===== src/rtl/driver_bus_monitor.sv =====
// driver_bus_monitor: receive-side decoder for the LED driver serial bus.
// Oversamples SCLK/GCLK/LAT/SIN on clk_hse, rebuilds the driver shift
// register, decodes LAT commands by SCLK edge count while LAT is high,
// follows the FC write-enable sequence and measures GCLK edges per segment.
//
// Ports:
//   clk_hse           sampling clock (>= 2x SCLK rate)
//   nrst              asynchronous active-low reset
//   drv_sclk/gclk/lat/sin   monitored bus lines (raw, asynchronous)
//   cmd_valid         one-cycle pulse per decoded command
//   cmd_code          1 WRTGS, 2 LATGS, 3 WRTFC, 4 FCWRTEN, 5 LINERESET, 7 UNKNOWN
//   cmd_data          shift register contents at LAT fall
//   conf_reg          last accepted FC data; conf_valid pulses on update
//   fc_write_en       FC write armed
//   gs_wrt_count      WRTGS commands since last LATGS/LINERESET (sat 15)
//   gclk_count        GCLK rising edges in previous segment; gclk_count_valid pulses
//   err_count         UNKNOWN + WRTFC-without-enable events (sat 255)
module driver_bus_monitor #(
  parameter int unsigned SYNC_STAGES = 2,
  parameter int unsigned SR_WIDTH    = 48,
  parameter int unsigned GCLK_CNT_W  = 11
) (
  input  logic                  clk_hse,
  input  logic                  nrst,
  input  logic                  drv_sclk,
  input  logic                  drv_gclk,
  input  logic                  drv_lat,
  input  logic                  drv_sin,
  output logic                  cmd_valid,
  output logic [2:0]            cmd_code,
  output logic [SR_WIDTH-1:0]   cmd_data,
  output logic [SR_WIDTH-1:0]   conf_reg,
  output logic                  conf_valid,
  output logic                  fc_write_en,
  output logic [3:0]            gs_wrt_count,
  output logic [GCLK_CNT_W-1:0] gclk_count,
  output logic                  gclk_count_valid,
  output logic [7:0]            err_count
);

  localparam int unsigned LAT_CNT_W = 5;
  localparam int unsigned GS_W      = 4;
  localparam int unsigned ERR_W     = 8;

  localparam logic [2:0] CMD_WRTGS     = 3'd1;
  localparam logic [2:0] CMD_LATGS     = 3'd2;
  localparam logic [2:0] CMD_WRTFC     = 3'd3;
  localparam logic [2:0] CMD_FCWRTEN   = 3'd4;
  localparam logic [2:0] CMD_LINERESET = 3'd5;
  localparam logic [2:0] CMD_UNKNOWN   = 3'd7;

  typedef enum logic [0:0] {
    FC_IDLE  = 1'b0,
    FC_ARMED = 1'b1
  } fc_state_t;

  // Synchronisers, identical depth for all four lines
  logic [SYNC_STAGES-1:0] r_sync_sclk;
  logic [SYNC_STAGES-1:0] r_sync_gclk;
  logic [SYNC_STAGES-1:0] r_sync_lat;
  logic [SYNC_STAGES-1:0] r_sync_sin;

  always_ff @(posedge clk_hse or negedge nrst) begin
    if (!nrst) begin
      r_sync_sclk <= '0;
      r_sync_gclk <= '0;
      r_sync_lat  <= '0;
      r_sync_sin  <= '0;
    end else begin
      r_sync_sclk <= {r_sync_sclk[SYNC_STAGES-2:0], drv_sclk};
      r_sync_gclk <= {r_sync_gclk[SYNC_STAGES-2:0], drv_gclk};
      r_sync_lat  <= {r_sync_lat[SYNC_STAGES-2:0], drv_lat};
      r_sync_sin  <= {r_sync_sin[SYNC_STAGES-2:0], drv_sin};
    end
  end

  logic w_s_sclk, w_s_gclk, w_s_lat, w_s_sin;
  assign w_s_sclk = r_sync_sclk[SYNC_STAGES-1];
  assign w_s_gclk = r_sync_gclk[SYNC_STAGES-1];
  assign w_s_lat  = r_sync_lat[SYNC_STAGES-1];
  assign w_s_sin  = r_sync_sin[SYNC_STAGES-1];

  // Delayed copies for edge detection
  logic r_sclk_d, r_gclk_d, r_lat_d;

  always_ff @(posedge clk_hse or negedge nrst) begin
    if (!nrst) begin
      r_sclk_d <= 1'b0;
      r_gclk_d <= 1'b0;
      r_lat_d  <= 1'b0;
    end else begin
      r_sclk_d <= w_s_sclk;
      r_gclk_d <= w_s_gclk;
      r_lat_d  <= w_s_lat;
    end
  end

  logic w_sclk_rise, w_gclk_rise, w_lat_rise, w_lat_fall;
  assign w_sclk_rise = w_s_sclk & ~r_sclk_d;
  assign w_gclk_rise = w_s_gclk & ~r_gclk_d;
  assign w_lat_rise  = w_s_lat  & ~r_lat_d;
  assign w_lat_fall  = ~w_s_lat & r_lat_d;

  // Event stage: edges and levels registered together so every decode
  // decision sees one coherent bus snapshot
  logic r_ev_sclk_rise, r_ev_gclk_rise, r_ev_lat_rise, r_ev_lat_fall;
  logic r_ev_lat, r_ev_sin;

  always_ff @(posedge clk_hse or negedge nrst) begin
    if (!nrst) begin
      r_ev_sclk_rise <= 1'b0;
      r_ev_gclk_rise <= 1'b0;
      r_ev_lat_rise  <= 1'b0;
      r_ev_lat_fall  <= 1'b0;
      r_ev_lat       <= 1'b0;
      r_ev_sin       <= 1'b0;
    end else begin
      r_ev_sclk_rise <= w_sclk_rise;
      r_ev_gclk_rise <= w_gclk_rise;
      r_ev_lat_rise  <= w_lat_rise;
      r_ev_lat_fall  <= w_lat_fall;
      r_ev_lat       <= w_s_lat;
      r_ev_sin       <= w_s_sin;
    end
  end

  // Driver shift register: first bit in ends up as MSB
  logic [SR_WIDTH-1:0] r_sr;

  always_ff @(posedge clk_hse or negedge nrst) begin
    if (!nrst) begin
      r_sr <= '0;
    end else if (r_ev_sclk_rise) begin
      r_sr <= {r_sr[SR_WIDTH-2:0], r_ev_sin};
    end
  end

  // SCLK edges while LAT high; an edge coincident with the LAT rise counts
  logic [LAT_CNT_W-1:0] r_lat_cnt;

  always_ff @(posedge clk_hse or negedge nrst) begin
    if (!nrst) begin
      r_lat_cnt <= '0;
    end else if (r_ev_lat_rise) begin
      r_lat_cnt <= LAT_CNT_W'(r_ev_sclk_rise);
    end else if (r_ev_sclk_rise && r_ev_lat && (r_lat_cnt != '1)) begin
      r_lat_cnt <= r_lat_cnt + LAT_CNT_W'(1);
    end
  end

  // Command decode from edge count
  logic       w_dec;
  logic [2:0] w_dec_code;

  assign w_dec = r_ev_lat_fall;

  always_comb begin
    w_dec_code = CMD_UNKNOWN;
    case (r_lat_cnt)
      LAT_CNT_W'(1):  w_dec_code = CMD_WRTGS;
      LAT_CNT_W'(3):  w_dec_code = CMD_LATGS;
      LAT_CNT_W'(5):  w_dec_code = CMD_WRTFC;
      LAT_CNT_W'(7):  w_dec_code = CMD_LINERESET;
      LAT_CNT_W'(15): w_dec_code = CMD_FCWRTEN;
      default:        w_dec_code = CMD_UNKNOWN;
    endcase
  end

  // FC write-enable state machine
  fc_state_t r_fc_state;
  fc_state_t w_fc_next;
  logic      w_conf_load;
  logic      w_fc_err;

  always_ff @(posedge clk_hse or negedge nrst) begin
    if (!nrst) begin
      r_fc_state <= FC_IDLE;
    end else begin
      r_fc_state <= w_fc_next;
    end
  end

  always_comb begin
    w_fc_next   = r_fc_state;
    w_conf_load = 1'b0;
    w_fc_err    = 1'b0;
    if (w_dec) begin
      case (r_fc_state)
        FC_IDLE: begin
          if (w_dec_code == CMD_FCWRTEN) begin
            w_fc_next = FC_ARMED;
          end else if (w_dec_code == CMD_WRTFC) begin
            w_fc_err = 1'b1;
          end
        end
        FC_ARMED: begin
          if (w_dec_code == CMD_WRTFC) begin
            w_fc_next   = FC_IDLE;
            w_conf_load = 1'b1;
          end else if (w_dec_code != CMD_FCWRTEN) begin
            w_fc_next = FC_IDLE;
          end
        end
        default: w_fc_next = FC_IDLE;
      endcase
    end
  end

  logic w_seg_end;
  logic w_err_inc;
  assign w_seg_end = w_dec && ((w_dec_code == CMD_LATGS) || (w_dec_code == CMD_LINERESET));
  assign w_err_inc = w_dec && ((w_dec_code == CMD_UNKNOWN) || w_fc_err);

  // Command, configuration and error outputs
  always_ff @(posedge clk_hse or negedge nrst) begin
    if (!nrst) begin
      cmd_valid   <= 1'b0;
      cmd_code    <= '0;
      cmd_data    <= '0;
      conf_reg    <= '0;
      conf_valid  <= 1'b0;
      fc_write_en <= 1'b0;
      err_count   <= '0;
    end else begin
      cmd_valid   <= w_dec;
      conf_valid  <= w_conf_load;
      fc_write_en <= (w_fc_next == FC_ARMED);
      if (w_dec) begin
        cmd_code <= w_dec_code;
        cmd_data <= r_sr;
      end
      if (w_conf_load) begin
        conf_reg <= r_sr;
      end
      if (w_err_inc && (err_count != '1)) begin
        err_count <= err_count + ERR_W'(1);
      end
    end
  end

  // Grayscale write tracking
  always_ff @(posedge clk_hse or negedge nrst) begin
    if (!nrst) begin
      gs_wrt_count <= '0;
    end else if (w_seg_end) begin
      gs_wrt_count <= '0;
    end else if (w_dec && (w_dec_code == CMD_WRTGS) && (gs_wrt_count != '1)) begin
      gs_wrt_count <= gs_wrt_count + GS_W'(1);
    end
  end

  // GCLK edges per segment; an edge in the closing cycle opens the next segment
  logic [GCLK_CNT_W-1:0] r_gclk_cnt;

  always_ff @(posedge clk_hse or negedge nrst) begin
    if (!nrst) begin
      r_gclk_cnt       <= '0;
      gclk_count       <= '0;
      gclk_count_valid <= 1'b0;
    end else begin
      gclk_count_valid <= w_seg_end;
      if (w_seg_end) begin
        gclk_count <= r_gclk_cnt;
        r_gclk_cnt <= GCLK_CNT_W'(r_ev_gclk_rise);
      end else if (r_ev_gclk_rise && (r_gclk_cnt != '1)) begin
        r_gclk_cnt <= r_gclk_cnt + GCLK_CNT_W'(1);
      end
    end
  end

endmodule


===== config.mk =====
export PLATFORM = ihp-sg13g2
export DESIGN_NAME = driver_bus_monitor
export DESIGN_NICKNAME = d
export VERILOG_FILES = /design/src/rtl/driver_bus_monitor.sv
export SDC_FILE = /design/constraint.sdc
export NUM_CORES = 1
export LEC_CHECK = 0
export BUFFER_PORTS_ARGS = -buffer_cell sg13g2_buf_4
export CORE_UTILIZATION = 35
export CTS_BUF_LIST = sg13g2_buf_8
export CTS_CLUSTER_SIZE = 5
export DETAILED_ROUTE_END_ITERATION = 8
export PLACE_DENSITY_LB_ADDON = 0.05
export SLEW_MARGIN = 20
export SYNTH_ARGS = -nofsm -noshare
export SYNTH_HDL_FRONTEND = slang
export SYNTH_SLANG_ARGS = --single-unit
export TNS_END_PERCENT = 10

===== constraint.sdc =====
create_clock -name clk_hse -period 1.2 [get_ports clk_hse]
set_input_delay 0.06 -clock clk_hse [delete_from_list [all_inputs] [get_ports clk_hse]]
set_output_delay 0.06 -clock clk_hse [all_outputs]
set_load 0.02 [all_outputs]

==> metrics.txt, run 1 <==
most frequent cell after synthesis=dfrbpq_1; H-tree levels=3; Post-synth top flop=dfrbpq_1; initial core utilization=35.9%; Synth top area share=68.4%; Via density=6.12; RSZ-0062 raised after global routing=no; die area=0.0578 mm^2; pins over their fanout limit=0; Relative slew margins=88.1%; fraction of final layout cells sized beyond drive strength 1=27.4%; worst-path fanout max=7; simple-gate portion of the synthesized area=5.54%; Tcrit/Tclk final=93.6%; first-pass GRT wire length=40.2 mm; Starting DRT DRC Count=235; Crit path max-delay family=simple AND/OR/NAND/NOR gates; Mapped Cells=546; Final Util=45.1%; largest net degree at the start of global routing=9; area of the mapped netlist=0.0148 mm^2; largest family of logic cells by synthesized area=multiplexers; DR vias=4876; worst endpoint data arrival time=1290 ps; crit end category=flip-flop; global route total overflow=0; complex-gate fraction of the synthesized area=2.92%; startpoint type of the worst setup path=flip-flop; maxcap violations=0; TritonCTS Buffers=51; final setup violation count=0; worst reg2reg path endpoint=conf_reg[6]; WL final=26.0 mm; Root Driver=buf_8; Hold Crit Class=input pin to asynchronous set/reset pin; post-route minimum period=1120 ps; post-placement setup slack=5.91 ps; post-route cell area=0.0185 mm^2; Fmax=0.890 GHz; hpwl dp=19.3 mm; flop2flop setup slack=80 ps; worst path required time=1360 ps; Synth cell types=30; worst hold slack=109 ps; PD cells=965 mW/mm^2; CP max stage cell=and4_2; status=finished clean; critical-path cell list=nand3b_1, nor2_2, and4_2, buf_8, buf_4, mux2_1; maximum clock path buffer count=3; drt pass-1 iters=4; Die X=240 um; gr usage total=6.03%; Worst Skew=6.59 ps; Worst-Margin Slew=299 ps; register area share after synthesis=68.4%; DR WL/cell=32.6 um; final worst slack=76.7 ps; DP Area=0.0171 mm^2; DRC=0; Tot Pwr=17.9 mW; die height=240 um; CTS Sinks=206; crit-path max cell delay=210 ps; mean area per synthesized cell=27.0 um^2; final number of max-transition violations=0; row count=53; worst reg2reg path startpoint=r_ev_lat_fall; critical path type=flip-flop to flip-flop; Ys Warns=1; final net count=797; Clock transition at path regs=30 ps; count of state elements after synthesis=206; area delta synth->final=25.6%; maximum VDD drop=10.5 mV; XOR/XNOR share of the synthesized area=0.393%; R2R depth=6; CTS tree=built; core box area=0.0411 mm^2; worst skew pair latency=280 ps; antenna-violating nets left=0; ranking of synthesized cells by area=dfrbpq_1, mux2_1, buf_1; Mapped Nets=552; GP Congestion=0.503; Ports=132; Hold Vio Cnt, Final=0; # diodes=0; PortBufs=131; mux contribution to synthesized area=19.5%; Post-synth top cells=dfrbpq_1, mux2_1, buf_1; initial antenna violation count=0; number of buffers and inverters on the critical path=2; Leakage Power=1560 nW; vias in the first global route=5497; Well Taps=0; largest area contributor in the netlist=dfrbpq_1
==> metrics by stage <==
stage,TNS (ps),std cells
floorplan,-420,546
global route,0,797
CTS,0,797
global placement,0,733
finish,0,797
detailed placement,0,734
==> logic make-up (layout without fill, tap and decap cells) <==
group,after synthesis,after routing
flops,206,206
buf+inv,46,297
xor+xnor,4,4
simple gates,87,87
compound gates,44,44
mux,159,159
==> per-layer routing <==
layer / wire [um] / up-vias / track usage [%]
Metal1: - / 2611 / -
Metal2: 13200 / 2236 / 13.8
Metal3: 12700 / 29 / 10.6
Metal4: 80 / 0 / 0
Metal5: 0 / - / 0
==> power by group <==
group	total, mW	switching, mW	internal [mW]
registers	10.8	0.456	10.3
logic	1.60	0.712	0.884
clock network	5.52	1.98	3.54
total	17.9	3.15	14.7
==> worst max path at each step <==
stage | startpoint | slack [ps] | cells past startpoint | to
2_1_floorplan | r_ev_lat_fall | -40 | 9 | conf_reg[28]
3_3_place_gp | r_ev_lat_fall | 60 | 4 | cmd_data[42]
3_5_place_dp | r_ev_lat_fall | 6 | 4 | cmd_data[40]
4_1_cts | r_ev_lat_fall | 20 | 4 | cmd_data[36]
5_1_grt | r_lat_cnt[0] | 1 | 6 | gclk_count[5]
6_report | r_ev_lat_fall | 80 | 6 | conf_reg[6]
==> cell usage in the layout, fill, tap and decap left out, types with 4 or more instances in the layout <==
master and instances:
nand2_1 15, nor2b_1 9, dfrbpq_1 205, mux2_1 159, buf_1 63, inv_1 15
nand2b_1 4, o21ai_1 17, buf_8 66, and3_1 6, dlygate4sd3_1 4, nand3_1 7
buf_4 134, a22oi_1 4, nor3_1 8, nor2_1 13, a221oi_1 4, buf_2 15
a21oi_1 18, and2_1 7
==> repair_timing <==
action                     in CTS  in global routing
setup endpoints to repair       2                 73
hold buffers                    4                  0
hold endpoints to repair        4                  0
setup buffers                   0                  0
gates resized for setup         1                  7
==> final cells by class <==
class	instances	area, um^2
multi-input combinational	294	4190
timing repair buffer	224	2790
clock inverter	1	5.44
clock buffer	58	1370
inverter	14	76.2
fill	2290	22500
sequential	206	10100
(Power assumes the default switching activity.)
==> run 2, diff against run 1 <==
Settings changed: BUFFER_PORTS_ARGS -buffer_cell sg13g2_buf_4 to -buffer_cell sg13g2_buf_1.
==> metrics.txt, run 2 (synthesis results as in run 1) <==
status=finished clean; # diodes=0 (unchanged); Starting DRT DRC Count=172 (-27%); global route total overflow=0 (unchanged); CP max stage cell=dfrbpq_1; maximum clock path buffer count=3 (unchanged); Worst Skew=8.06 ps (+1.48 ps); maxcap violations=0 (unchanged); post-route cell area=0.0177 mm^2 (-4.6%); CTS Sinks=206 (unchanged); worst path required time=1360 ps (about the same); hpwl dp=19.1 mm (-1.2%); worst endpoint data arrival time=1330 ps (+40 ps); row count=53 (unchanged); crit-path max cell delay=170 ps (-40 ps); Crit. Startpoint=r_lat_cnt[4]; GP Congestion=0.501 (-0.40%); number of buffers and inverters on the critical path=3 (+1); Crit path max-delay family=simple AND/OR/NAND/NOR gates; worst reg2reg path endpoint=r_gclk_cnt[3]; maximum VDD drop=19.6 mV (+86%); die area=0.0578 mm^2 (unchanged); worst hold slack=88.1 ps (-21.0 ps); pins over their fanout limit=0 (unchanged); WL final=25.6 mm (-1.6%); DR vias=4863 (-0.27%); TritonCTS Buffers=51 (unchanged); largest net degree at the start of global routing=9 (unchanged); crit end category=flip-flop; Filler cells=2368 (+3.4%); PD cells=994 mW/mm^2 (+3.0%); H-tree levels=3 (unchanged); gr usage total=6.00% (-0.038 points); DR WL/cell=32.0 um (-2.0%); Setup crit end=r_gclk_cnt[3]; die height=240 um (unchanged); Via density=6.07 (-0.76%); Tot Pwr=17.6 mW (-1.7%); Root Driver=buf_8; Hold Crit Class=input pin to asynchronous set/reset pin; R2R depth=7 (+1); PortBufs=131 (unchanged); post-route minimum period=1170 ps (+42.7 ps); Well Taps=0 (unchanged); highest-count cells in the layout ignoring fill and taps=dfrbpq_1, buf_1, mux2_1; most common cell after layout, fill and taps aside=dfrbpq_1; Die X=240 um (unchanged); Worst-Margin Slew=307 ps (+7.93 ps); RSZ-0062 raised after global routing=yes; drt pass-1 iters=4 (unchanged); first-pass GRT wire length=40.2 mm (about the same); fraction of final layout cells sized beyond drive strength 1=11.7% (-16 points); Leakage Power=1580 nW (+1.3%); Ports=132 (unchanged); worst-path fanout max=5 (-2); cell count along the critical path=7 (+1); core box area=0.0411 mm^2 (unchanged); Tcrit/Tclk final=97.2% (+3.6 points); Relative slew margins=87.8% (-0.32 points); flop2flop setup slack=30 ps (-40 ps); DP Area=0.0162 mm^2 (-5.2%); CTS tree=built; initial antenna violation count=0 (unchanged); final number of max-transition violations=0 (unchanged); critical path type=flip-flop to flip-flop; antenna-violating nets left=0 (unchanged); Hold Vio Cnt, Final=0 (unchanged); Clock transition at path regs=30 ps (about the same); area delta synth->final=19.7%; final net count=801 (+0.50%); initial core utilization=35.9% (unchanged); final setup violation count=0 (unchanged); critical-path cell list=nand3b_1, buf_1, nand3b_1, buf_4, buf_1, and2_1, mux2_1; DRC=0 (unchanged); Fmax=0.858 GHz (-3.7%); worst reg2reg path startpoint=r_lat_cnt[4]; vias in the first global route=5519 (+0.40%); worst skew pair latency=280 ps (about the same); startpoint type of the worst setup path=flip-flop
==> run 2: how the worst min path moves through the flow <==
stage / end / start
floorplan: r_sync_gclk[0] / drv_gclk
global placement: r_sync_sin[0] / drv_sin
detailed placement: r_sync_gclk[0] / drv_gclk
CTS: cmd_data[32] / nrst
global route: err_count[2] / nrst
finish: err_count[2] / nrst
==> run 2: area by class of cell <==
class | count | area [um^2] | share of cell area, %
Inverter | 14 | 76.2 | 0.431
Sequential cell | 206 | 10100 | 57.1
Multi-Input combinational cell | 294 | 4190 | 23.7
Clock inverter | 1 | 5.44 | 0.0308
Timing Repair Buffer | 228 | 1930 | 10.9
Clock buffer | 58 | 1370 | 7.74
==> run 2: timing repair <==
item | CTS | global route
setup buffers | 1 | 0
endpoints found under the setup margin | 2 | 58
hold endpoints to repair | 4 | 0
resized for setup | 0 | 8
pin swaps | 0 | 1
hold buffers | 4 | 0
==> run 2: worst reg2reg max path, stage by stage (launching register included) <==
cell,delay (ps)
dfrbpq_1,170
nand3b_1,160
buf_1,140
nand3b_1,130
buf_4,110
buf_1,130
and2_1,100
mux2_1,100
==> run 2: per-layer routing <==
layer   global-route usage, %  vias to the layer above  wire length, um
Metal5                      0                        -                8
Metal3                   10.5                       41            12400
Metal2                   13.8                     2208            13100
Metal4                      0                        6               94
Metal1                      -                     2608                -
==> run 2: metrics by stage <==
stage	std cells	utilization, %	setup WS, ps	setup TNS, ps
after global routing	801	43.0	-34.1	-194
after CTS	801	43.0	4.75	0
after floorplan	546	-	-42.0	-420
after global placement	736	39.4	15.6	0
final	801	43.0	34.0	0
after detailed placement	737	39.4	14.4	0
==> run 2: where the power goes <==
group	switching [mW]	internal, mW	total [mW]
sequential	0.433	10.3	10.7
clock	1.93	3.54	5.47
combinational	0.728	0.629	1.36
